This design was run with a modified .lib file in place of the original IHP SG13G2 PDK's. Gate delays, capacitances and power were changed (see the excerpt below), so these are not the results of the original IHP SG13G2. The PDK's .lef, .gds and wire RC files are unchanged.

## src/rtl/hmnoc_pkg.sv

```systemverilog
// Shared definitions for the hierarchical-mesh NoC cluster sequencer.
//
// Contents:
//   KERNEL_SIZE / WB_CYCLES_DEFAULT : psum writeback window derived from the
//                                     convolution kernel size.
//   ST_*                            : legacy-compatible FSM state encodings.
//   hmnoc_seq_state_t               : typed view of the same encodings.
package hmnoc_pkg;

    localparam int KERNEL_SIZE       = 3;
    // The psum router drains one kernel window per writeback pass.
    localparam int WB_CYCLES_DEFAULT = KERNEL_SIZE * KERNEL_SIZE;

    localparam logic [2:0] ST_IDLE      = 3'd0;
    localparam logic [2:0] ST_LD_WGHT   = 3'd1;
    localparam logic [2:0] ST_LD_IACT   = 3'd2;
    localparam logic [2:0] ST_WAIT_LOAD = 3'd3;
    localparam logic [2:0] ST_COMPUTE   = 3'd4;
    localparam logic [2:0] ST_WAIT_COMP = 3'd5;
    localparam logic [2:0] ST_WRITEBACK = 3'd6;
    localparam logic [2:0] ST_NEXT      = 3'd7;

    typedef enum logic [2:0] {
        S_IDLE      = ST_IDLE,
        S_LD_WGHT   = ST_LD_WGHT,
        S_LD_IACT   = ST_LD_IACT,
        S_WAIT_LOAD = ST_WAIT_LOAD,
        S_COMPUTE   = ST_COMPUTE,
        S_WAIT_COMP = ST_WAIT_COMP,
        S_WRITEBACK = ST_WRITEBACK,
        S_NEXT      = ST_NEXT
    } hmnoc_seq_state_t;

endpackage

```

## src/rtl/hmnoc_cluster_seq_if.sv

```systemverilog
// Sequencer <-> cluster array bundle.
//
// Signals (one bit per cluster):
//   load_spad_ctrl_wght : weight spad load pulse      (sequencer -> cluster)
//   load_spad_ctrl_iact : iact spad load pulse        (sequencer -> cluster)
//   pe_start            : compute start pulse         (sequencer -> cluster)
//   pe_load_done        : load completion, pulse/level (cluster -> sequencer)
//   pe_compute_done     : compute completion          (cluster -> sequencer)
// Modports: master = sequencer side, slave = cluster side.
interface hmnoc_cluster_seq_if #(
    parameter int NUM_CLUSTERS = 4
);
    import hmnoc_pkg::*;

    logic [NUM_CLUSTERS-1:0] load_spad_ctrl_wght;
    logic [NUM_CLUSTERS-1:0] load_spad_ctrl_iact;
    logic [NUM_CLUSTERS-1:0] pe_start;
    logic [NUM_CLUSTERS-1:0] pe_load_done;
    logic [NUM_CLUSTERS-1:0] pe_compute_done;

    modport master (
        output load_spad_ctrl_wght,
        output load_spad_ctrl_iact,
        output pe_start,
        input  pe_load_done,
        input  pe_compute_done
    );

    modport slave (
        input  load_spad_ctrl_wght,
        input  load_spad_ctrl_iact,
        input  pe_start,
        output pe_load_done,
        output pe_compute_done
    );

endinterface

```

## src/rtl/hmnoc_done_collector.sv

```systemverilog
// Per-cluster completion collector.
//
// Accumulates done inputs of enabled clusters into a sticky register and
// reports when every enabled cluster has been seen.
//
// Ports:
//   clk, reset : clock, synchronous active-low reset
//   clr        : clear the seen register (an input arriving this cycle is lost)
//   en         : accumulate done_in this cycle
//   mask       : enabled-cluster mask; disabled clusters are ignored
//   done_in    : per-cluster completion inputs (pulse or level)
//   all_done   : every masked cluster has completed
//
// QUALIFY_REG selects whether all_done includes the current-cycle inputs
// (0) or only what has already been captured in the seen register (1).
module hmnoc_done_collector
    import hmnoc_pkg::*;
#(
    parameter int NUM_CLUSTERS = 4,
    parameter bit QUALIFY_REG  = 1'b0
) (
    input  logic                    clk,
    input  logic                    reset,
    input  logic                    clr,
    input  logic                    en,
    input  logic [NUM_CLUSTERS-1:0] mask,
    input  logic [NUM_CLUSTERS-1:0] done_in,
    output logic                    all_done
);

    logic [NUM_CLUSTERS-1:0] seen_q;
    logic [NUM_CLUSTERS-1:0] hit;

    assign hit = en ? (seen_q | (done_in & mask)) : seen_q;

    // Disabled clusters read as complete so only the mask decides.
    generate
        if (QUALIFY_REG) begin : g_reg
            assign all_done = &(seen_q | ~mask);
        end else begin : g_comb
            assign all_done = &(hit | ~mask);
        end
    endgenerate

    always_ff @(posedge clk) begin
        if (!reset) begin
            seen_q <= '0;
        end else if (clr) begin
            seen_q <= '0;
        end else if (en) begin
            seen_q <= hit;
        end
    end

endmodule

```

## src/rtl/hmnoc_cluster_seq.sv

```systemverilog
// Multi-cluster sequencer for the hierarchical mesh NoC.
//
// Drives NUM_CLUSTERS GLB/router/PE clusters through repeated passes of
// weight spad load, iact spad load, compute and psum writeback.
//
// Ports:
//   clk, reset      : clock, synchronous active-low reset
//   start           : single-cycle run request (accepted only when idle)
//   abort           : return to idle from any state
//   cfg_passes      : number of passes (sampled at start)
//   cfg_cluster_en  : enabled-cluster mask (sampled at start)
//   cfg_wght_reuse  : load weights on pass 0 only (sampled at start)
//   cl              : cluster bundle (load/start pulses out, done flags in)
//   busy            : high whenever not idle
//   done            : one-cycle pulse after the last pass
//   err_cfg         : one-cycle pulse when a start is rejected
//   err_timeout     : sticky watchdog flag, cleared by the next accepted start
//   pass_idx        : index of the current pass
//
// All outputs are registered: each is computed from the next state so that
// a pulse is high exactly during the cycle the FSM spends in its state.
module hmnoc_cluster_seq
    import hmnoc_pkg::*;
#(
    parameter int NUM_CLUSTERS   = 4,
    parameter int PASS_BITWIDTH  = 8,
    parameter int WB_CYCLES      = WB_CYCLES_DEFAULT,
    parameter int TIMEOUT_CYCLES = 1024
) (
    input  logic                     clk,
    input  logic                     reset,
    input  logic                     start,
    input  logic                     abort,
    input  logic [PASS_BITWIDTH-1:0] cfg_passes,
    input  logic [NUM_CLUSTERS-1:0]  cfg_cluster_en,
    input  logic                     cfg_wght_reuse,
    hmnoc_cluster_seq_if.master      cl,
    output logic                     busy,
    output logic                     done,
    output logic                     err_cfg,
    output logic                     err_timeout,
    output logic [PASS_BITWIDTH-1:0] pass_idx
);

    // One counter serves both the watchdog and the writeback window; it
    // restarts on every state change, which covers "reset on entry".
    localparam int CNT_W = $clog2(TIMEOUT_CYCLES + WB_CYCLES + 1);
    localparam logic [CNT_W-1:0] WD_LAST = CNT_W'(TIMEOUT_CYCLES - 1);
    localparam logic [CNT_W-1:0] WB_LAST = CNT_W'(WB_CYCLES - 1);

    hmnoc_seq_state_t          state_q, state_n;
    logic [NUM_CLUSTERS-1:0]   mask_q, mask_n;
    logic [PASS_BITWIDTH-1:0]  passes_q, passes_n;
    logic                      reuse_q, reuse_n;
    logic [PASS_BITWIDTH-1:0]  pass_n;
    logic [CNT_W-1:0]          cnt_q;

    logic                      done_n;
    logic                      err_cfg_n;
    logic                      to_set;
    logic                      to_clr;

    logic [NUM_CLUSTERS-1:0]   wght_q;
    logic [NUM_CLUSTERS-1:0]   iact_q;
    logic [NUM_CLUSTERS-1:0]   pe_start_q;

    logic                      ld_all;
    logic                      cp_all;

    assign cl.load_spad_ctrl_wght = wght_q;
    assign cl.load_spad_ctrl_iact = iact_q;
    assign cl.pe_start            = pe_start_q;

    // Load completion is taken from the live inputs so pe_start follows the
    // last acknowledge by one cycle.
    hmnoc_done_collector #(
        .NUM_CLUSTERS (NUM_CLUSTERS),
        .QUALIFY_REG  (1'b0)
    ) u_load_done (
        .clk      (clk),
        .reset    (reset),
        .clr      (state_q == S_LD_IACT),
        .en       (state_q == S_WAIT_LOAD),
        .mask     (mask_q),
        .done_in  (cl.pe_load_done),
        .all_done (ld_all)
    );

    // Compute completion is qualified on the captured seen vector, giving
    // the psum path one settle cycle before writeback starts.
    hmnoc_done_collector #(
        .NUM_CLUSTERS (NUM_CLUSTERS),
        .QUALIFY_REG  (1'b1)
    ) u_comp_done (
        .clk      (clk),
        .reset    (reset),
        .clr      (state_q == S_COMPUTE),
        .en       (state_q == S_WAIT_COMP),
        .mask     (mask_q),
        .done_in  (cl.pe_compute_done),
        .all_done (cp_all)
    );

    always_comb begin
        state_n   = state_q;
        mask_n    = mask_q;
        passes_n  = passes_q;
        reuse_n   = reuse_q;
        pass_n    = pass_idx;
        done_n    = 1'b0;
        err_cfg_n = 1'b0;
        to_set    = 1'b0;
        to_clr    = 1'b0;

        if (abort) begin
            state_n = S_IDLE;
        end else begin
            case (state_q)
                S_IDLE: begin
                    if (start) begin
                        if (cfg_passes == '0 || cfg_cluster_en == '0) begin
                            err_cfg_n = 1'b1;
                        end else begin
                            mask_n   = cfg_cluster_en;
                            passes_n = cfg_passes;
                            reuse_n  = cfg_wght_reuse;
                            pass_n   = '0;
                            to_clr   = 1'b1;
                            state_n  = S_LD_WGHT;
                        end
                    end
                end
                S_LD_WGHT: state_n = S_LD_IACT;
                S_LD_IACT: state_n = S_WAIT_LOAD;
                S_WAIT_LOAD: begin
                    if (ld_all) begin
                        state_n = S_COMPUTE;
                    end else if (cnt_q == WD_LAST) begin
                        to_set  = 1'b1;
                        state_n = S_IDLE;
                    end
                end
                S_COMPUTE: state_n = S_WAIT_COMP;
                S_WAIT_COMP: begin
                    if (cp_all) begin
                        state_n = S_WRITEBACK;
                    end else if (cnt_q == WD_LAST) begin
                        to_set  = 1'b1;
                        state_n = S_IDLE;
                    end
                end
                S_WRITEBACK: begin
                    if (cnt_q == WB_LAST) begin
                        state_n = S_NEXT;
                    end
                end
                S_NEXT: begin
                    if (pass_idx == passes_q - PASS_BITWIDTH'(1)) begin
                        done_n  = 1'b1;
                        state_n = S_IDLE;
                    end else begin
                        pass_n  = pass_idx + PASS_BITWIDTH'(1);
                        // Pass index is non-zero here, so reuse skips weights.
                        state_n = reuse_q ? S_LD_IACT : S_LD_WGHT;
                    end
                end
                default: state_n = S_IDLE;
            endcase
        end
    end

    always_ff @(posedge clk) begin
        if (!reset) begin
            state_q     <= S_IDLE;
            mask_q      <= '0;
            passes_q    <= '0;
            reuse_q     <= 1'b0;
            pass_idx    <= '0;
            cnt_q       <= '0;
            wght_q      <= '0;
            iact_q      <= '0;
            pe_start_q  <= '0;
            busy        <= 1'b0;
            done        <= 1'b0;
            err_cfg     <= 1'b0;
            err_timeout <= 1'b0;
        end else begin
            state_q    <= state_n;
            mask_q     <= mask_n;
            passes_q   <= passes_n;
            reuse_q    <= reuse_n;
            pass_idx   <= pass_n;
            cnt_q      <= (state_n != state_q || state_q == S_IDLE) ? '0 : cnt_q + CNT_W'(1);
            wght_q     <= (state_n == S_LD_WGHT) ? mask_n : '0;
            iact_q     <= (state_n == S_LD_IACT) ? mask_n : '0;
            pe_start_q <= (state_n == S_COMPUTE) ? mask_n : '0;
            busy       <= (state_n != S_IDLE);
            done       <= done_n;
            err_cfg    <= err_cfg_n;
            if (to_clr) begin
                err_timeout <= 1'b0;
            end else if (to_set) begin
                err_timeout <= 1'b1;
            end
        end
    end

endmodule

```

## src/flat_wrapper.sv

```systemverilog
// flat-port wrapper written by rule: the top's interface ports become plain ports
module hmnoc_cluster_seq_flat import hmnoc_pkg::*;
#(
    parameter int NUM_CLUSTERS   = 4,
    parameter int PASS_BITWIDTH  = 8,
    parameter int WB_CYCLES      = WB_CYCLES_DEFAULT,
    parameter int TIMEOUT_CYCLES = 1024
)
  (clk, reset, start, abort, cfg_passes, cfg_cluster_en, cfg_wght_reuse, busy, done, err_cfg, err_timeout, pass_idx, cl_load_spad_ctrl_wght, cl_load_spad_ctrl_iact, cl_pe_start, cl_pe_load_done, cl_pe_compute_done);
  hmnoc_cluster_seq_if #(.NUM_CLUSTERS(NUM_CLUSTERS)) cl_i ();
  input  logic clk;
  input  logic reset;
  input  logic start;
  input  logic abort;
  input  logic [PASS_BITWIDTH-1:0] cfg_passes;
  input  logic [NUM_CLUSTERS-1:0] cfg_cluster_en;
  input  logic cfg_wght_reuse;
  output logic busy;
  output logic done;
  output logic err_cfg;
  output logic err_timeout;
  output logic [PASS_BITWIDTH-1:0] pass_idx;
  output wire logic [$bits(cl_i.load_spad_ctrl_wght)-1:0] cl_load_spad_ctrl_wght;
  output wire logic [$bits(cl_i.load_spad_ctrl_iact)-1:0] cl_load_spad_ctrl_iact;
  output wire logic [$bits(cl_i.pe_start)-1:0] cl_pe_start;
  input wire logic [$bits(cl_i.pe_load_done)-1:0] cl_pe_load_done;
  input wire logic [$bits(cl_i.pe_compute_done)-1:0] cl_pe_compute_done;
  assign cl_load_spad_ctrl_wght = cl_i.load_spad_ctrl_wght;
  assign cl_load_spad_ctrl_iact = cl_i.load_spad_ctrl_iact;
  assign cl_pe_start = cl_i.pe_start;
  assign cl_i.pe_load_done = cl_pe_load_done;
  assign cl_i.pe_compute_done = cl_pe_compute_done;
  hmnoc_cluster_seq #(.NUM_CLUSTERS(NUM_CLUSTERS), .PASS_BITWIDTH(PASS_BITWIDTH), .WB_CYCLES(WB_CYCLES), .TIMEOUT_CYCLES(TIMEOUT_CYCLES)) u_core (.clk(clk), .reset(reset), .start(start), .abort(abort), .cfg_passes(cfg_passes), .cfg_cluster_en(cfg_cluster_en), .cfg_wght_reuse(cfg_wght_reuse), .cl(cl_i), .busy(busy), .done(done), .err_cfg(err_cfg), .err_timeout(err_timeout), .pass_idx(pass_idx));
endmodule
```

## config.mk

```make
export PLATFORM = ihp-sg13g2
export DESIGN_NAME = hmnoc_cluster_seq_flat
export DESIGN_NICKNAME = d
export VERILOG_FILES = /design/src/rtl/hmnoc_pkg.sv /design/src/rtl/hmnoc_cluster_seq_if.sv /design/src/rtl/hmnoc_done_collector.sv /design/src/rtl/hmnoc_cluster_seq.sv /design/src/flat_wrapper.sv
export SDC_FILE = /design/constraint.sdc
export NUM_CORES = 1
export LEC_CHECK = 0
export BUFFER_PORTS_ARGS = -buffer_cell sg13g2_buf_1
export CAP_MARGIN = 0
export CORE_MARGIN = 17
export CORE_UTILIZATION = 30
export CTS_BUF_LIST = sg13g2_buf_8 sg13g2_buf_16
export CTS_CLUSTER_SIZE = 4
export DETAILED_ROUTE_END_ITERATION = 12
export LIB_FILES = /design/modified/sg13g2_stdcell_typ_1p20V_25C.lib
export PLACE_DENSITY_LB_ADDON = 0.12
export SLEW_MARGIN = 40
export SYNTH_ARGS = -nofsm -noshare
export SYNTH_HDL_FRONTEND = slang
export SYNTH_HIERARCHICAL = 1
export SYNTH_SLANG_ARGS = --single-unit
```

## constraint.sdc

```tcl
create_clock -name clk -period 1.7 [get_ports clk]
set_input_delay 0.255 -clock clk [delete_from_list [all_inputs] [get_ports clk]]
set_output_delay 0.255 -clock clk [all_outputs]
set_load 0.01 [all_outputs]
```

## ihp-sg13g2_excerpts/config.mk

```make
# Some lines of ihp-sg13g2/config.mk
# The design's config.mk overrides what is set with ?=.
export DONT_USE_CELLS += \
sg13g2_lgcp_1 \
sg13g2_sighold \
sg13g2_slgcp_1 \
sg13g2_dfrbp_2
export MIN_ROUTING_LAYER    ?= Metal2
export MAX_ROUTING_LAYER    ?= Metal5
```

## ihp-sg13g2_excerpts/tech.lef

```lef
# Some lines of ihp-sg13g2/lef/sg13g2_tech.lef
LAYER Metal2
  TYPE ROUTING ;
  DIRECTION VERTICAL ;
  PITCH 0.48 ;
  WIDTH 0.20 ;
END Metal2
LAYER Metal3
  TYPE ROUTING ;
  DIRECTION HORIZONTAL ;
  PITCH 0.42 ;
  WIDTH 0.20 ;
END Metal3
LAYER Metal4
  TYPE ROUTING ;
  DIRECTION VERTICAL ;
  PITCH 0.48 ;
  WIDTH 0.20 ;
END Metal4
LAYER Metal5
  TYPE ROUTING ;
  DIRECTION HORIZONTAL ;
  PITCH 0.42 ;
  WIDTH 0.20 ;
END Metal5
# Some lines of ihp-sg13g2/lef/sg13g2_stdcell.lef
SITE CoreSite
  CLASS CORE ;
  SIZE 0.48 BY 3.78 ;
END CoreSite
```

## ihp-sg13g2_excerpts/setRC.tcl

```tcl
# Some lines of ihp-sg13g2/setRC.tcl
# kohm/um and pF/um, for estimates until the routed wires are extracted.
set_layer_rc -layer Metal2 -resistance 2.53519E-03 -capacitance 1.69121E-04
set_layer_rc -layer Metal3 -resistance 1.54329E-03 -capacitance 1.82832E-04
set_layer_rc -layer Metal4 -resistance 6.31424E-04 -capacitance 1.66454E-04
set_layer_rc -layer Metal5 -resistance 6.84051E-04 -capacitance 8.57431E-05
set_wire_rc -signal -resistance 2.07259E-03 -capacitance 1.73072E-04
set_wire_rc -clock -resistance 2.48603E-03 -capacitance 1.44812E-04
```

## ihp-sg13g2_excerpts/modified/cells.lib

```liberty
/* modified .lib: these are not the original PDK's values */
/* An excerpt, not the whole library; the values are the modified ones that the flow read. Cells:
   for some kinds of gate, the type with the most instances after synthesis of run 1. Some cells of
   the worst setup path after layout of run 1 are included. Delay tables are given for some arcs of
   that path, cut to the rows and columns near its slews and loads. Where several tables fit an
   arc's edges, the slowest sets its delay; tables that set no delay on this path are left out. The
   other tables are samples, cut to their first index points. Other cells, attributes and tables are
   omitted. */
/* /design/modified/sg13g2_stdcell_typ_1p20V_25C.lib (modified) */
library (sg13g2_stdcell_typ_1p20V_25C) {
  delay_model : table_lookup;
  capacitive_load_unit (1,pf);
  leakage_power_unit : "1pW";
  time_unit : "1ns";
  voltage_unit : "1V";
  input_threshold_pct_fall : 50;
  input_threshold_pct_rise : 50;
  nom_voltage : 1.2;
  output_threshold_pct_fall : 50;
  output_threshold_pct_rise : 50;
  slew_lower_threshold_pct_fall : 20;
  slew_lower_threshold_pct_rise : 20;
  slew_upper_threshold_pct_fall : 80;
  slew_upper_threshold_pct_rise : 80;
  power_lut_template (POWER_7x7ds1) {
    variable_1 : input_transition_time;
    variable_2 : total_output_net_capacitance;
  }
  lu_table_template (TIMING_DELAY_7x7ds1) {
    variable_1 : input_net_transition;
    variable_2 : total_output_net_capacitance;
  }
  power_lut_template (passive_POWER_7x1ds1) {
    variable_1 : input_transition_time;
  }
  cell (sg13g2_a21oi_1) {
    area : 9.072;
    cell_leakage_power : 61.8176;
    pin (Y) {
      direction : "output";
      function : "!((A1*A2)+B1)";
    }
    pin (A1) {
      direction : "input";
      capacitance : 0.00319476;
    }
    pin (A2) {
      direction : "input";
      capacitance : 0.00323246;
    }
    pin (B1) {
      direction : "input";
      capacitance : 0.00305099;
    }
  }
  cell (sg13g2_a22oi_1) {
    area : 10.8486;
    pin (Y) {
      direction : "output";
      function : "!((A1*A2)+(B1*B2))";
      timing () {
        related_pin : "A1";
        timing_sense : negative_unate;
        timing_type : combinational;
        when : "(A2 * B1)";
        cell_rise (TIMING_DELAY_7x7ds1) {
          index_1 ("0.0186, 0.0966, 0.174");
          index_2 ("0.001, 0.0234");
          values ( \
            "0.041638, 0.142873", \
            "0.0631616, 0.168519", \
            "0.0759609, 0.189866" \
          );
        }
      }
    }
    pin (A1) {
      direction : "input";
      capacitance : 0.00328983;
    }
    pin (A2) {
      direction : "input";
      capacitance : 0.00328143;
    }
    pin (B1) {
      direction : "input";
      capacitance : 0.00322014;
    }
    pin (B2) {
      direction : "input";
      capacitance : 0.00319631;
    }
  }
  cell (sg13g2_and2_1) {
    area : 9.072;
    cell_leakage_power : 71.5572;
    pin (X) {
      direction : "output";
      function : "(A*B)";
      timing () {
        related_pin : "A";
        timing_sense : positive_unate;
        timing_type : combinational;
        cell_rise (TIMING_DELAY_7x7ds1) {
          index_1 ("0.0186, 0.0966");
          index_2 ("0.001, 0.0234");
          values ( \
            "0.0444193, 0.0905049", \
            "0.0659864, 0.112724" \
          );
        }
      }
      internal_power () {
        related_pin : "B";
        rise_power (POWER_7x7ds1) {
          index_1 ("0.0186, 0.0966");
          index_2 ("0.001, 0.0234, 0.039");
          values ( \
            "0.00492669, 0.00518044, 0.00518192", \
            "0.00477126, 0.00499841, 0.00505914" \
          );
        }
      }
    }
    pin (A) {
      direction : "input";
      capacitance : 0.0029748;
    }
    pin (B) {
      direction : "input";
      capacitance : 0.00296726;
    }
  }
  cell (sg13g2_buf_1) {
    area : 7.2576;
    cell_leakage_power : 76.1187;
    pin (X) {
      direction : "output";
      function : "A";
      timing () {
        related_pin : "A";
        timing_sense : positive_unate;
        timing_type : combinational;
        cell_rise (TIMING_DELAY_7x7ds1) {
          index_1 ("0.0966, 0.174, 0.3294, 0.6408");
          index_2 ("0.0234, 0.039, 0.0648");
          values ( \
            "0.107444, 0.13887, 0.190577", \
            "0.122961, 0.154327, 0.206121", \
            "0.145947, 0.177254, 0.228814", \
            "0.179286, 0.210324, 0.261819" \
          );
        }
      }
    }
    pin (A) {
      direction : "input";
      capacitance : 0.00187861;
    }
  }
  cell (sg13g2_dfrbpq_1) {
    area : 48.9888;
    cell_leakage_power : 219.522;
    pin (Q) {
      direction : "output";
      function : "IQ";
      timing () {
        related_pin : "CLK";
        timing_sense : non_unate;
        timing_type : rising_edge;
        cell_rise (TIMING_DELAY_7x7ds1) {
          index_1 ("0.0186, 0.0966");
          index_2 ("0.001, 0.0234, 0.039");
          values ( \
            "0.118797, 0.168383, 0.201303", \
            "0.147351, 0.197374, 0.230382" \
          );
        }
      }
    }
    pin (CLK) {
      direction : "input";
      capacitance : 0.00312974;
      internal_power () {
        rise_power (passive_POWER_7x1ds1) {
          index_1 ("0.0186, 0.0966, 0.174");
          values ( \
            "0.0102735, 0.00991427, 0.00993882" \
          );
        }
      }
    }
    pin (D) {
      direction : "input";
      capacitance : 0.00160417;
    }
    pin (RESET_B) {
      direction : "input";
      capacitance : 0.00574793;
    }
    ff (IQ,IQN) {
      clear : "RESET_B'";
      clocked_on : "CLK";
      next_state : "D";
    }
  }
  cell (sg13g2_inv_1) {
    area : 5.4432;
    cell_leakage_power : 22.0511;
    pin (Y) {
      direction : "output";
      function : "!(A)";
      timing () {
        related_pin : "A";
        timing_sense : negative_unate;
        timing_type : combinational;
        cell_rise (TIMING_DELAY_7x7ds1) {
          index_1 ("0.0186, 0.0966, 0.174");
          index_2 ("0.001, 0.0234, 0.039");
          values ( \
            "0.0133671, 0.055183, 0.0832891", \
            "0.0258917, 0.0827964, 0.112022", \
            "0.0321485, 0.10467, 0.137304" \
          );
        }
      }
    }
    pin (A) {
      direction : "input";
      capacitance : 0.00278143;
    }
  }
  cell (sg13g2_mux2_1) {
    area : 18.144;
    cell_leakage_power : 93.6088;
    pin (X) {
      direction : "output";
      function : "(!S*A0)+(S*A1)";
      timing () {
        related_pin : "A0";
        timing_sense : positive_unate;
        timing_type : combinational;
        cell_fall (TIMING_DELAY_7x7ds1) {
          index_1 ("0.0186, 0.0966");
          index_2 ("0.001, 0.0234, 0.039");
          values ( \
            "0.0952417, 0.168184, 0.204911", \
            "0.126207, 0.200218, 0.237129" \
          );
        }
      }
      internal_power () {
        related_pin : "S";
        rise_power (POWER_7x7ds1) {
          index_1 ("0.0186, 0.0966, 0.174");
          index_2 ("0.001, 0.0234");
          values ( \
            "0.00807833, 0.00841706", \
            "0.00799703, 0.00831859", \
            "0.00796926, 0.00822781" \
          );
        }
      }
    }
    pin (A0) {
      direction : "input";
      capacitance : 0.00291958;
    }
    pin (A1) {
      direction : "input";
      capacitance : 0.00302884;
    }
    pin (S) {
      direction : "input";
      capacitance : 0.00530283;
    }
  }
  cell (sg13g2_nand2_1) {
    area : 7.2576;
    cell_leakage_power : 33.3107;
    pin (Y) {
      direction : "output";
      function : "!(A*B)";
    }
    pin (A) {
      direction : "input";
      capacitance : 0.00331882;
    }
    pin (B) {
      direction : "input";
      capacitance : 0.00342484;
    }
  }
  cell (sg13g2_nand3_1) {
    area : 9.072;
    pin (Y) {
      direction : "output";
      function : "!(A*B*C)";
      timing () {
        related_pin : "B";
        timing_sense : negative_unate;
        timing_type : combinational;
        cell_fall (TIMING_DELAY_7x7ds1) {
          index_1 ("0.0966, 0.174, 0.3294");
          index_2 ("0.001, 0.0234");
          values ( \
            "0.0452015, 0.127147", \
            "0.054969, 0.145128", \
            "0.0681389, 0.17586" \
          );
        }
      }
    }
    pin (A) {
      direction : "input";
      capacitance : 0.00331174;
    }
    pin (B) {
      direction : "input";
      capacitance : 0.00346091;
    }
    pin (C) {
      direction : "input";
      capacitance : 0.00342605;
    }
  }
  cell (sg13g2_nor2_1) {
    area : 7.2576;
    cell_leakage_power : 47.2664;
    pin (Y) {
      direction : "output";
      function : "!(A+B)";
    }
    pin (A) {
      direction : "input";
      capacitance : 0.00325353;
    }
    pin (B) {
      direction : "input";
      capacitance : 0.00312339;
    }
  }
  cell (sg13g2_nor2b_1) {
    area : 9.072;
    pin (Y) {
      direction : "output";
      function : "!(A+!B_N)";
      timing () {
        related_pin : "B_N";
        timing_sense : positive_unate;
        timing_type : combinational;
        cell_rise (TIMING_DELAY_7x7ds1) {
          index_1 ("0.0186, 0.0966, 0.174");
          index_2 ("0.0234, 0.039");
          values ( \
            "0.136143, 0.196306", \
            "0.15878, 0.219128", \
            "0.173346, 0.233672" \
          );
        }
      }
    }
    pin (A) {
      direction : "input";
      capacitance : 0.00312812;
    }
    pin (B_N) {
      direction : "input";
      capacitance : 0.00242455;
    }
  }
  cell (sg13g2_o21ai_1) {
    area : 9.072;
    cell_leakage_power : 44.324;
    pin (Y) {
      direction : "output";
      function : "!((A1+A2)*B1)";
      timing () {
        related_pin : "A1";
        timing_sense : negative_unate;
        timing_type : combinational;
        cell_rise (TIMING_DELAY_7x7ds1) {
          index_1 ("0.0186, 0.0966");
          index_2 ("0.001, 0.0234");
          values ( \
            "0.05481, 0.183374", \
            "0.0781856, 0.209946" \
          );
        }
      }
    }
    pin (A1) {
      direction : "input";
      capacitance : 0.00421444;
    }
    pin (A2) {
      direction : "input";
      capacitance : 0.00417575;
    }
    pin (B1) {
      direction : "input";
      capacitance : 0.00401204;
    }
  }
  cell (sg13g2_or3_1) {
    area : 12.7008;
    cell_leakage_power : 43.8923;
    pin (X) {
      direction : "output";
      function : "(A+B+C)";
      timing () {
        related_pin : "A";
        timing_sense : positive_unate;
        timing_type : combinational;
        cell_rise (TIMING_DELAY_7x7ds1) {
          index_1 ("0.0186, 0.0966");
          index_2 ("0.001, 0.0234, 0.039");
          values ( \
            "0.0497084, 0.101792, 0.135448", \
            "0.0811903, 0.133577, 0.167203" \
          );
        }
      }
    }
    pin (A) {
      direction : "input";
      capacitance : 0.00243858;
    }
    pin (B) {
      direction : "input";
      capacitance : 0.00237597;
    }
    pin (C) {
      direction : "input";
      capacitance : 0.0022589;
    }
  }
  cell (sg13g2_tiehi) {
    area : 7.2576;
    cell_leakage_power : 42.3883;
    pin (L_HI) {
      direction : "output";
      function : "1";
    }
  }
  cell (sg13g2_xor2_1) {
    area : 14.5152;
    cell_leakage_power : 68.3823;
    pin (X) {
      direction : "output";
      function : "(A^B)";
      timing () {
        related_pin : "A";
        timing_sense : non_unate;
        timing_type : combinational;
        cell_rise (TIMING_DELAY_7x7ds1) {
          index_1 ("0.0186, 0.0966, 0.174");
          index_2 ("0.001, 0.0234");
          values ( \
            "0.0481555, 0.156347", \
            "0.0716185, 0.183489", \
            "0.085977, 0.206337" \
          );
        }
      }
    }
    pin (A) {
      direction : "input";
      capacitance : 0.00637725;
    }
    pin (B) {
      direction : "input";
      capacitance : 0.00570053;
    }
  }
}
```

Results with the modified .lib:
# == After elaboration in Yosys (flattened, before gate mapping) ==
# Cells that the tools add are included.
# totals
register_bits,59
in_bits,25
out_inout_bits,24
wordCells,98
# op_classes
n_addsub,3
n_eq_ne,17
mux,30
n_bitwise,13
n_reduce_logical,20
# op_table
cell,count
2-to-1 mux 3 bit,8
2-to-1 mux 8 bit,3
one-hot mux 3 bit (8 select lines),1
2-to-1 mux 4 bit,5
OR 4 bit,4
one-hot mux 8 bit (2 select lines),1
equality test 3 bit (second input constant),5
AND reduction 4 bit,3
adder 11 x 1 -> 11 bit (second input constant),1
equality test 11 x 10 -> 1 bit (second input constant),1
equality test 11 x 4 -> 1 bit (second input constant),1
2-to-1 mux 1 bit,10
equality test 3 x 2 -> 1 bit (second input constant),3
adder 8 x 1 -> 8 bit (second input constant),1
bitwise AND 4 bit,2
equality test 8 bit,1
zero test 8 bit,1
OR reduction 2 bit,4
subtractor 8 x 1 -> 8 bit (second input constant),1
equality test 3 x 1 -> 1 bit (second input constant),2
inequality test 2 bit (second input constant),3
NOT 1 bit,6
AND reduction 2 bit,3
AND reduction 5 bit,1
11 further kinds,12

# == Longest topological paths before layout ==
# Gate-level depths: netlist of run 1.
# depth
word_depth,11
mapped_depth,13
ltp_nobuf,11

# == Cells and area by module ==
# Netlist of run 1, hierarchy kept.
# by_module_without_submodules
module,n_inst,cells_per_inst,area_per_inst_um2,seq_area_each_um2
hmnoc_cluster_seq,1,275,4820.8,2498.4
hmnoc_done_collector at u_core.u_load_done,1,28,462.7,196.0
hmnoc_done_collector at u_core.u_comp_done,1,23,364.7,196.0

# == Least setup slack after synthesis of run 1 ==
# Ideal clock, no wire load.
# synth_timing
path_type,register -> register
start,register u_core.state_q[1]
end,"register u_core.iact_q[0], in the netlist u_core/cl.load_spad_ctrl_iact[0]"
setup_time_ps,87
t_arrival_ps,1084
path_slack_ps,530
stages_incl_launch_ff,13
n_path_buf,1
path_cell_list,dfrbpq_1 and2_1 nor2b_1 buf_16 a21oi_2 nor4_2 nor2_1 mux2_1 and2_1 a22oi_1 nand3_1 a21oi_1 and2_1
# synth_between
elab_chain_cells,9
elab_cells_between_ends,23
classes_between,8 x eq/ne; 11 x mux; 1 x bitwise; 3 x reduce/logical
# synth_lines
element,line,text
"start, declared",hmnoc_cluster_seq.sv:51,"hmnoc_seq_state_t state_q, state_n;"
"start signal, assigned",hmnoc_cluster_seq.sv:188,state_q <= state_n;
equality test 3 x 2 -> 1 bit,hmnoc_cluster_seq.sv:83,".en (state_q == S_WAIT_LOAD),"
2-to-1 mux 4 bit,hmnoc_done_collector.sv:34,assign hit = en ? (seen_q | (done_in & mask)) : seen_q;
OR 4 bit,hmnoc_done_collector.sv:41,assign all_done = &(hit | ~mask);
AND reduction 4 bit,hmnoc_done_collector.sv:41,
net u_core.ld_all,hmnoc_cluster_seq.sv:67,logic ld_all;
2-to-1 mux 3 bit,hmnoc_cluster_seq.sv:136,if (ld_all) begin
one-hot mux 3 bit (8 select lines),hmnoc_cluster_seq.sv:118,case (state_q)
2-to-1 mux 3 bit,hmnoc_cluster_seq.sv:115,if (abort) begin
equality test 3 x 2 -> 1 bit,hmnoc_cluster_seq.sv:195,iact_q <= (state_n == S_LD_IACT) ? mask_n : '0;
AND reduction 2 bit (no source line),-,
"end signal, assigned",hmnoc_cluster_seq.sv:195,
"end, declared",hmnoc_cluster_seq.sv:64,logic [NUM_CLUSTERS-1:0] iact_q;
# The timed path passes the listed nets, and every way through them passes these cells.
# A chain may end at the register's enable or synchronous reset.

# == Final worst setup path of run 1 ==
# Same ends and word-level chain as after synthesis.

# == Cells and area after synthesis of run 1, for the excerpt's cell types ==
# synth_cell_usage
cell,count,area_um2
dfrbpq_1,59,2890.3
and2_1,35,317.5
a21oi_1,23,208.7
nor2_1,23,166.9
mux2_1,18,326.6
nand2_1,15,108.9
inv_1,15,81.6
nor2b_1,14,127.0
nand3_1,13,117.9
buf_1,11,79.8
o21ai_1,10,90.7
xor2_1,8,116.1
or3_1,4,50.8
tiehi,3,21.8
a22oi_1,1,10.8
other types (18),74,932.6
total,326,5648.2

# == Cell delays on the worst setup path of the routed design of run 1 ==
# Extracted parasitics: loads include the wires, and delays are computed at the effective capacitance, not at the whole load.
# layout_launch
path_type,register -> register
launch_clk_at_ns,0.1795
# layout_path_arcs
cell,arc,edge_in_out,wire_delay_in_ns,input_transition_ns,output_load_pF,cell_delay_ns
dfrbpq_1,CLK to Q,rise to rise,0.0000,0.0164,0.0219,0.1642
and2_1,A to X,rise to rise,0.0000,0.0730,0.0192,0.0973
nor2b_1,B_N to Y,rise to rise,0.0000,0.0594,0.0365,0.1982
buf_1,A to X,rise to rise,0.0007,0.2078,0.0253,0.1317
a21oi_2,A1 to Y,rise to fall,0.0002,0.0794,0.0081,0.0573
nor4_2,C to Y,fall to rise,0.0001,0.0400,0.0195,0.1401
nor2_1,B to Y,rise to fall,0.0004,0.1451,0.0077,0.0520
mux2_1,A0 to X,fall to fall,0.0000,0.0353,0.0082,0.1254
and2_1,B to X,fall to fall,0.0001,0.0474,0.0094,0.0643
a22oi_1,A1 to Y,fall to rise,0.0001,0.0265,0.0108,0.0880
nand3_1,B to Y,rise to fall,0.0001,0.0984,0.0044,0.0578
a21oi_1,B1 to Y,fall to rise,0.0000,0.0464,0.0212,0.1358
and2_1,B to X,rise to rise,0.0004,0.1515,0.0019,0.0801
# layout_capture
t_arrival_ns,1.5739
required_time_ns,1.7941
path_slack_ns,0.2202

Results with the modified .lib:
==> reports/results.txt, run 1 <==
Run status = finished with violations
Failing checks = max-fanout violations
Synthesized flop and latch total = 59
Power consumption = 3300 µW
IO buf count = 48
MaxCap Viol Count = 0
Simple-gate share of the synthesized area = 26.66%
Drt wl/cell = 22.35 µm
Routed wire length = 9989 µm
Fin crit share = 87.05%
Vias = 2,409
Synthesized area per cell = 17.33 µm²
Die footprint = 29,310 µm²
CTS Buf Count = 17
Final setup margin = 0.2202 ns
Worst skew pair latency = 0.18 ns
RSZ-0062 raised after global routing = false
Share of layout cells above drive strength 1 = 5.817%
Antenna violations before repair = 0
Tap cells = 0
Total grt overflow = 0
Setup TNS Final = 0 ns
Register area share after synthesis = 51.17%
Mapped Area = 5648 µm²
P_leak = 0.5103 µW
Vias in the first global route = 2,513
Diodes inserted = 0
CTS root buf = buf_8
Die Ht = 171.2 µm
Kind of critical path = reg2reg
Worst Setup End Kind = register
Post-CTS sizing = 0
Die W = 171.2 µm
Fillcell total = 1,151
Gr usage total = 4.882%
Power per cell area = 466.7 nW/µm²
Max-fanout violation count = 1
VDD IR max = 10,390 µV
Measured slew at the worst slew-check pin = 0.2613 ns
Synth unique cells = 33
WP data arrival = 1.57 ns
Clock Pin Slew Worst Setup and Hold Paths = 0.02 ns
Antenna Nets Post-Route = 0
Gate count of the mapped netlist = 326
DP Worst Slack = 0.2314 ns
Final hold violation count = 0
Area Growth Syn to Fin = 25.18%
Initial core utilization = 31.21%
Final clock skew = 0.001501 ns
Slew HR = 89.58%
Slew Viols, Final = 0
Placed cell area = 6294 µm²
Post-Layout Inst Area = 7071 µm²
Cell chain of the critical path = and2_1, nor2b_1, buf_1, a21oi_2, nor4_2, nor2_1, mux2_1, and2_1, a22oi_1, nand3_1, a21oi_1, and2_1
Area fraction in compound gates after synthesis = 7.484%
Final setup viols = 0
Mux contribution to synthesized area = 5.782%
CP most frequent cell = and2_1
Largest fanout on the critical path = 6
XOR/XNOR Fraction of Synth Area = 3.855%
CTS tree = done
Clk buf depth = 2
Class of the worst hold path = in2reg
Iteration count of the initial detailed-routing pass = 4
Rows = 35
Highest clock rate = 675.8 MHz
Syn. warnings = 6
Worst Path Required = 1.79 ns
Crit-path slowest cell = nor2b_1
WL Metal2 = 5249 µm
Hold_buf cts = 0
Routed wl Metal4 = 80 µm
Setup bufs post-CTS = 0
Largest family of logic cells by synthesized area = simple AND/OR/NAND/NOR gates
Routability cong. = 0.4665
Number of H-tree levels = 4
Worst hold margin = 0.1946 ns
Placeable Area = 18,100 µm²
Violation count after the first detailed-routing iteration = 101
First-pass GRT wire length = 15,790 µm
Largest net degree at the start of global routing = 17
Remaining DRCs = 0
Hpwl dp = 8016 µm
Metal3 wire len = 4660 µm
Clk sink count = 59
Fin crit period = 1.480 ns
# IOs = 49
Nets = 469
Largest stage delay, worst path = 0.20 ns
DR vias/cell = 5.389
Startpoint Class = register
sequential cells by signal, summed over array words and instances (netlist names), 3 cells and up:
name	count
u_core/cl.load_spad_ctrl_iact	4
u_core/cl.load_spad_ctrl_wght	4
u_core/cl.pe_start	4
u_core/cnt_q	11
u_core/mask_q	4
u_core/pass_idx	8
u_core/passes_q	8
u_core/state_q	3
u_core/u_comp_done/seen_q	4
u_core/u_load_done/seen_q	4
cells in the final DEF (no fill, tap or decap), types with 2 or more instances in the layout:
cell type	n
a221oi_1	3
nor3_1	10
a21o_1	2
nand3_1	13
a21oi_1	23
or4_1	3
tiehi	59
nor4_1	8
a21oi_2	3
and2_1	35
or3_1	4
nor4_2	3
xnor2_1	7
and3_1	2
mux2_1	18
nor2b_1	14
xor2_1	8
nand2b_1	12
nor2_1	23
nand4_1	7
or2_1	4
o21ai_1	10
nand2_1	15
buf_16	16
nand3b_1	2
buf_1	58
dfrbpq_1	59
inv_1	20
or3_2	3
path summary, 6_finish.rpt:
kind	from	endpoint	slack (ns)	cells past startpoint
worst min register to register	u_core/u_comp_done/seen_q[2]$_SDFFE_PP0P_	u_core/u_comp_done/seen_q[2]$_SDFFE_PP0P_	0.21	2
worst min-delay path	cl_pe_compute_done[1]	u_core/u_comp_done/seen_q[1]$_SDFFE_PP0P_	0.19	3
worst max register to register	u_core/state_q[1]$_SDFF_PN0_	u_core/cl.load_spad_ctrl_iact[0]$_SDFF_PN0_	0.22	12
worst max-delay path	u_core/state_q[1]$_SDFF_PN0_	u_core/cl.load_spad_ctrl_iact[0]$_SDFF_PN0_	0.22	12
synthesized netlist by cell type, drive strengths merged:
| master | count | area [µm²] |
|---|---|---|
| inv | 15 | 81.65 |
| and4 | 1 | 14.52 |
| a21o | 2 | 25.40 |
| o21ai | 10 | 90.72 |
| a221oi | 3 | 43.55 |
| nor2b | 14 | 127.0 |
| or4 | 3 | 43.55 |
| nand3 | 13 | 117.9 |
| xnor2 | 7 | 101.6 |
| nor4 | 11 | 152.4 |
| or2 | 4 | 36.29 |
| and3 | 2 | 25.40 |
| nor3 | 10 | 90.72 |
| buf | 15 | 181.4 |
| nand3b | 2 | 25.40 |
| nor2 | 23 | 166.9 |
| a22oi | 1 | 10.85 |
| or3 | 7 | 94.35 |
| nand2 | 15 | 108.9 |
| nand2b | 12 | 108.9 |
| tiehi | 3 | 21.77 |
| a21oi | 26 | 252.2 |
| and2 | 35 | 317.5 |
| mux2 | 18 | 326.6 |
| dfrbpq | 59 | 2890 |
| xor2 | 8 | 116.1 |
| nand4 | 7 | 76.20 |
metal layers:
metal	global-route usage, %	part of all wire, %
Metal3	8.238	47
Metal5	0	0
Metal2	11.64	53
Metal4	0	0.80
kinds of logic after synthesis:
family / Yosys count
and+or+nand+nor: 159
DFF: 59
AOI/OAI and AO/OA: 42
buffers and inverters: 30
muxes: 18
xor gates and xnor gates: 15
other: 3
through the flow:
stage	instances	util [%]
after floorplan	382	-
after CTS	447	39.07
final	447	39.07
after global placement	425	34.78
after global routing	447	39.07
after detailed placement	425	34.78
power by group:
part	switching (µW)	internal, µW	total, µW
logic	98.8	50.4	149
clock network	498	856	1350
registers	16.7	1780	1800
total	614	2690	3300
critical path: cells and delay by family (launching register included):
kind | cells | cell delay [ns]
AOI/OAI and AO/OA | 3 | 0.29
muxes | 1 | 0.13
buffers and inverters | 1 | 0.13
DFF | 1 | 0.16
and+or+nand+nor | 7 | 0.69
final cells by class:
type	instances	area, µm²	share of cell area [%]
Multi-Input combinational cell	234	2473	34.98
Inverter	15	81.65	1.155
Clock inverter	5	27.22	0.3849
Clock buffer	17	749.3	10.60
Tie cell	59	428.2	6.056
Sequential cell	59	2890	40.88
Timing Repair Buffer	58	420.9	5.953
Note: power is estimated with default switching activity, not from simulation.
==> inputs of run 2 (changes only) <==
--- a/config.mk
+++ b/config.mk
@@ -13,8 +13,8 @@
 export CTS_CLUSTER_SIZE = 4
 export DETAILED_ROUTE_END_ITERATION = 12
 export LIB_FILES = /design/modified/sg13g2_stdcell_typ_1p20V_25C.lib
-export PLACE_DENSITY_LB_ADDON = 0.12
-export SLEW_MARGIN = 40
+export PLACE_DENSITY = 0.52
+export SLEW_MARGIN = 5
 export SYNTH_ARGS = -nofsm -noshare
 export SYNTH_HDL_FRONTEND = slang
 export SYNTH_HIERARCHICAL = 1
Results with the modified .lib:
==> reports/results.txt, run 2 (synthesis gave the netlist of run 1 again) <==
Run status = finished with violations
Failing checks = max-fanout violations
Hold path startpoint = cl_pe_compute_done[2]
Worst reg2reg path depth = 12 (unchanged)
IO buf count = 48 (unchanged)
Area Growth Syn to Fin = 25.18% (unchanged)
RSZ-0062 raised after global routing = false
Gr usage total = 5.018% (+0.14 points)
Remaining DRCs = 0 (unchanged)
Slew Viols, Final = 0 (unchanged)
Die W = 171.2 µm (unchanged)
Vias in the first global route = 2,512 (-0.040%)
Class of the worst hold path = in2reg
Top layer in use = Metal4
Setup bufs post-CTS = 0 (unchanged)
Post-Layout Cell Count = 447 (unchanged)
Diodes inserted = 0 (unchanged)
Antenna Nets Post-Route = 0 (unchanged)
Top flop regs = u_core/cnt_q x11, u_core/pass_idx x8, u_core/passes_q x8
Share of layout cells above drive strength 1 = 5.817% (unchanged)
Tap cells = 0 (unchanged)
Commonest cells after routing, fill and taps aside = dfrbpq_1, tiehi, buf_1
Final clock skew = 0.006484 ns (+0.004983 ns)
WP data arrival = 1.54 ns (-0.03 ns)
Highest clock rate = 690.9 MHz (+2.2%)
Setup TNS Final = 0 ns (unchanged)
Kind of critical path = reg2reg
Total grt overflow = 0 (unchanged)
Slew HR = 90.37% (+0.79 points)
WL Metal2 = 5271 µm (+0.42%)
Clk sink count = 59 (unchanged)
FF/Latch Area = 2890 µm² (unchanged)
Final setup viols = 0 (unchanged)
Max FFs per register = 11 (unchanged)
Largest fanout on the critical path = 7 (+1)
Hold_buf cts = 0 (unchanged)
Power consumption = 3307 µW (+0.20%)
Post-CTS sizing = 0 (unchanged)
CTS Buf Count = 17 (unchanged)
# IOs = 49 (unchanged)
Hold path endpoint = u_core/u_comp_done/seen_q[2]$_SDFFE_PP0P_
Sequential power share = 54.4% (about the same)
Clock group share of total power = 41.2% (+0.2 points)
Largest net degree at the start of global routing = 17 (unchanged)
Cell-internal power = 2686 µW (about the same)
Power per cell area = 467.7 nW/µm² (+0.20%)
Clock Pin Slew Worst Setup and Hold Paths = 0.02 ns (about the same)
Largest Register = u_core/cnt_q
Sw Share = 18.76% (+0.17 points)
Placed Instances = 425 (unchanged)
Fin crit share = 85.14% (-1.9 points)
Post-Layout Inst Area = 7071 µm² (unchanged)
P_leak = 0.5106 µW (about the same)
Metal3 wire len = 4564 µm (-2.1%)
Fillcell total = 1,140 (-0.96%)
Worst skew pair latency = 0.19 ns (about the same)
Violation count after the first detailed-routing iteration = 99 (-2.0%)
CTS root buf = buf_8
Power share of the combinational group = 4.5% (about the same)
First-pass GRT wire length = 16,160 µm (+2.3%)
Routed wire length = 10,110 µm (+1.2%)
Area occupied by multi-input gates = 2473 µm² (unchanged)
Placed cell area = 6294 µm² (unchanged)
Nets = 469 (unchanged)
Worst Setup End Kind = register
Iteration count of the initial detailed-routing pass = 4 (unchanged)
CTS tree = done
Vias = 2,466 (+2.4%)
Worst hold margin = 0.1925 ns (-0.002115 ns)
R2R Path Start = u_core/state_q[1]$_SDFF_PN0_
Max-fanout violation count = 1 (unchanged)
Worst reg2reg setup slack = 0.25 ns (+0.03 ns)
Worst R2R End = u_core/cl.load_spad_ctrl_iact[0]$_SDFF_PN0_
WHS Path Cells = 3 (unchanged)
MaxCap Viol Count = 0 (unchanged)
Measured slew at the worst slew-check pin = 0.2414 ns (-0.01992 ns)
Die Ht = 171.2 µm (unchanged)
Routability cong. = 0.4670 (+0.11%)
Clk buf depth = 2 (unchanged)
Final hold violation count = 0 (unchanged)
Worst Path Required = 1.80 ns (about the same)
Hpwl dp = 7945 µm (-0.89%)
Die footprint = 29,310 µm² (unchanged)
Antenna violations before repair = 0 (unchanged)
VDD IR max = 5933 µV (-43%)
Drt wl/cell = 22.62 µm (+1.2%)
Fin crit period = 1.447 ns (-0.03242 ns)
Initial core utilization = 31.21% (unchanged)
Rows = 35 (unchanged)
DR vias/cell = 5.517 (+2.4%)
Number of H-tree levels = 4 (unchanged)
Startpoint Class = register
Sw power = 620.5 µW (+1.1%)
Routed wl Metal4 = 273 µm (+240%)
Placeable Area = 18,100 µm² (unchanged)
-- run 2: cell counts in the layout (fill, tap and decap cells not counted) --
Identical to the previous run, type by type.
-- run 2: power groups by stage --
stage / Clock, µW / Combinational, µW / Sequential (µW)
detailed placement: 0 / 147 / 1810
finish: 1360 / 148 / 1800
CTS: 1400 / 147 / 1800
global route: 1470 / 167 / 1800
floorplan: 0 / 109 / 1800
global placement: 0 / 146 / 1810
-- run 2: how the worst max path moves through the flow --
| stage | start | to | slack [ns] | cells past startpoint |
|---|---|---|---|---|
| after floorplan | u_core/state_q[1]$_SDFF_PN0_ | u_core/cl.load_spad_ctrl_iact[0]$_SDFF_PN0_ | 0.53 | 12 |
| after CTS | u_core/state_q[1]$_SDFF_PN0_ | u_core/cl.load_spad_ctrl_iact[0]$_SDFF_PN0_ | 0.26 | 12 |
| after global routing | u_core/state_q[1]$_SDFF_PN0_ | u_core/cl.load_spad_ctrl_iact[1]$_SDFF_PN0_ | 0.10 | 12 |
| after detailed placement | u_core/state_q[1]$_SDFF_PN0_ | u_core/cl.load_spad_ctrl_iact[0]$_SDFF_PN0_ | 0.28 | 12 |
| final | u_core/state_q[1]$_SDFF_PN0_ | u_core/cl.load_spad_ctrl_iact[0]$_SDFF_PN0_ | 0.25 | 12 |
| after global placement | u_core/state_q[1]$_SDFF_PN0_ | u_core/cl.load_spad_ctrl_iact[0]$_SDFF_PN0_ | 0.36 | 12 |
-- run 2: final cells by class --
type                            instances  share of cell area, %
Sequential cell                        59                  40.88
Multi-Input combinational cell        234                  34.98
Clock buffer                           17                  10.60
Tie cell                               59                  6.056
Timing Repair Buffer                   58                  5.953
Inverter                               15                  1.155
Clock inverter                          5                 0.3849
-- run 2: metrics by stage --
stage	util, %	setup slack [ns]
after floorplan	-	0.5297
after global placement	34.78	0.3593
after detailed placement	34.78	0.2817
after CTS	39.07	0.2618
after global routing	39.07	0.1019
final	39.07	0.2527
-- run 2: critical path, cell delays in order (launching register included) --
cell      delay [ns]
dfrbpq_1        0.17
and2_1          0.10
nor2b_1         0.20
buf_1           0.13
a21oi_2         0.06
nor4_2          0.13
nor2_1          0.05
mux2_1          0.13
and2_1          0.06
a22oi_1         0.09
nand3_1         0.05
a21oi_1         0.12
and2_1          0.08
-- run 2: metal layers --
layer / vias up / track usage, %
Metal5: - / 0
Metal4: 0 / 0.2471
Metal3: 52 / 8.130
Metal2: 1069 / 12.15
Metal1: 1345 / -
==> inputs of run 3 (changes only) <==
--- a/config.mk
+++ b/config.mk
@@ -13,7 +13,6 @@
 export CTS_CLUSTER_SIZE = 4
 export DETAILED_ROUTE_END_ITERATION = 12
 export LIB_FILES = /design/modified/sg13g2_stdcell_typ_1p20V_25C.lib
-export PLACE_DENSITY = 0.52
 export SLEW_MARGIN = 5
 export SYNTH_ARGS = -nofsm -noshare
 export SYNTH_HDL_FRONTEND = slang
Results with the modified .lib:
==> reports/results.txt, run 3 (synthesis gave the netlist of run 1 again) <==
Max-fanout violation count = 1 (unchanged)
Run status = finished with violations
Worst skew pair latency = 0.18 ns (about the same)
Diodes inserted = 0 (unchanged)
Nets = 470 (+0.21%)
Area Growth Syn to Fin = 25.31%
IO buf count = 48 (unchanged)
Hold_buf cts = 0 (unchanged)
Placeable Area = 18,100 µm² (unchanged)
Clock Pin Slew Worst Setup and Hold Paths = 0.02 ns (about the same)
Area occupied by multi-input gates = 2473 µm² (unchanged)
WP data arrival = 1.56 ns (+0.02 ns)
CP most frequent cell = and2_1
Routability cong. = 0.4657 (-0.28%)
Hpwl dp = 8019 µm (+0.93%)
Fin crit period = 1.465 ns (+0.01801 ns)
Largest net degree at the start of global routing = 17 (unchanged)
Drt wl/cell = 22.86 µm (+1.1%)
Iteration count of the initial detailed-routing pass = 4 (unchanged)
Slew HR = 88.28% (-2.1 points)
Routed wl Metal4 = 155 µm (-43%)
Final setup margin = 0.2346 ns (-0.01801 ns)
Remaining DRCs = 0 (unchanged)
Die W = 171.2 µm (unchanged)
First-pass GRT wire length = 16,620 µm (+2.9%)
Largest stage delay, worst path = 0.18 ns (-0.02 ns)
FF/Latch Area = 2890 µm² (unchanged)
Largest fanout on the critical path = 7 (unchanged)
Max FFs per register = 11 (unchanged)
Antenna violations before repair = 0 (unchanged)
Clk buf depth = 2 (unchanged)
Vias in the first global route = 2,562 (+2.0%)
Highest clock rate = 682.4 MHz (-1.2%)
Share of layout cells above drive strength 1 = 5.804% (-0.013 points)
Metal3 wire len = 4364 µm (-4.4%)
Cell chain of the critical path = and2_1, nor2b_1, buf_1, a21oi_2, nor4_2, nor2_1, mux2_1, and2_1, a22oi_1, nand3_1, a21oi_1, and2_1
Measured slew at the worst slew-check pin = 0.2939 ns (+0.05249 ns)
MaxCap Viol Count = 0 (unchanged)
Placed Instances = 426 (+0.24%)
Power per cell area = 467.0 nW/µm² (-0.14%)
Kind of critical path = reg2reg
Initial core utilization = 31.21% (unchanged)
Crit-path slowest cell = dfrbpq_1
Rows = 35 (unchanged)
P_leak = 0.5115 µW (+0.18%)
VDD IR max = 9399 µV (+58%)
Final clock skew = 0.004821 ns (-0.001664 ns)
Final hold violation count = 0 (unchanged)
RSZ-0062 raised after global routing = false
Routed wire length = 10,240 µm (+1.3%)
Antenna Nets Post-Route = 0 (unchanged)
Worst Path Required = 1.80 ns (about the same)
Total grt overflow = 0 (unchanged)
Final setup viols = 0 (unchanged)
Top flop regs = u_core/cnt_q x11, u_core/pass_idx x8, u_core/passes_q x8
Largest Register = u_core/cnt_q
Die Ht = 171.2 µm (unchanged)
Class of the worst hold path = in2reg
Failing checks = max-fanout violations
Worst reg2reg setup slack = 0.23 ns (-0.02 ns)
# IOs = 49 (unchanged)
Slew Viols, Final = 0 (unchanged)
Gr usage total = 5.065% (+0.047 points)
DP Worst Slack = 0.2502 ns (-0.03151 ns)
Fin crit share = 86.20% (+1.1 points)
CTS tree = done
CTS Buf Count = 17 (unchanged)
DR vias/cell = 5.540 (+0.42%)
Die footprint = 29,310 µm² (unchanged)
Post-Layout Cell Count = 448 (+0.22%)
Tap cells = 0 (unchanged)
Clk sink count = 59 (unchanged)
Number of H-tree levels = 4 (unchanged)
WL Metal2 = 5722 µm (+8.6%)
Commonest cells after routing, fill and taps aside = buf_1, dfrbpq_1, tiehi
Setup TNS Final = 0 ns (unchanged)
Fillcell total = 1,130 (-0.88%)
Worst Setup End Kind = register
Post-CTS sizing = 0 (unchanged)
Startpoint Class = register
Setup bufs post-CTS = 0 (unchanged)
Vias = 2,482 (+0.65%)
Violation count after the first detailed-routing iteration = 111 (+12%)
CTS root buf = buf_8
[run 3: final timing paths]
check / cells past startpoint / end / start
max: 12 / u_core/cl.load_spad_ctrl_iact[0]$_SDFF_PN0_ / u_core/state_q[1]$_SDFF_PN0_
min: 3 / u_core/u_comp_done/seen_q[0]$_SDFFE_PP0P_ / cl_pe_compute_done[0]
max reg2reg: 12 / u_core/cl.load_spad_ctrl_iact[0]$_SDFF_PN0_ / u_core/state_q[1]$_SDFF_PN0_
min reg2reg: 2 / u_core/u_comp_done/seen_q[0]$_SDFFE_PP0P_ / u_core/u_comp_done/seen_q[0]$_SDFFE_PP0P_
[run 3: power breakdown]
part / internal, µW / switching [µW]
Sequential: 1780 / 17.2
Combinational: 50.6 / 99.2
Clock: 856 / 503
[run 3: cell type report]
type                    instances  share of cell area, %
tie cells                      59                  6.050
multi-input cells             234                  34.94
repair buffers                 59                  6.050
clock buffers                  17                  10.59
clock inverters                 5                 0.3845
inverters                      15                  1.154
flip-flops and latches         59                  40.84
[run 3: worst max-delay path: cells and delay by family, from the launching register on]
family          cells  cell delay, ns
flops               1            0.18
mux                 1            0.13
simple gates        7            0.64
buf+inv             1            0.14
compound gates      3            0.29
[run 3: metal layers]
layer | track usage, % | vias to the layer above | part of all wire (%)
Metal1 | - | 1337 | -
Metal2 | 13.06 | 1102 | 56
Metal3 | 7.781 | 43 | 43
Metal4 | 0 | 0 | 1.5
Metal5 | 0 | - | 0
[run 3: stage by stage]
step / area (µm²) / utilization [%] / hold slack (ns) / total power, µW
after floorplan: 6055 / - / 0.1947 / 1910
after global placement: 6301 / 34.82 / 0.2015 / 1950
after detailed placement: 6301 / 34.82 / 0.2065 / 1953
after CTS: 7078 / 39.11 / 0.1901 / 3335
after global routing: 7078 / 39.11 / 0.1907 / 3424
final: 7078 / 39.11 / 0.2007 / 3306
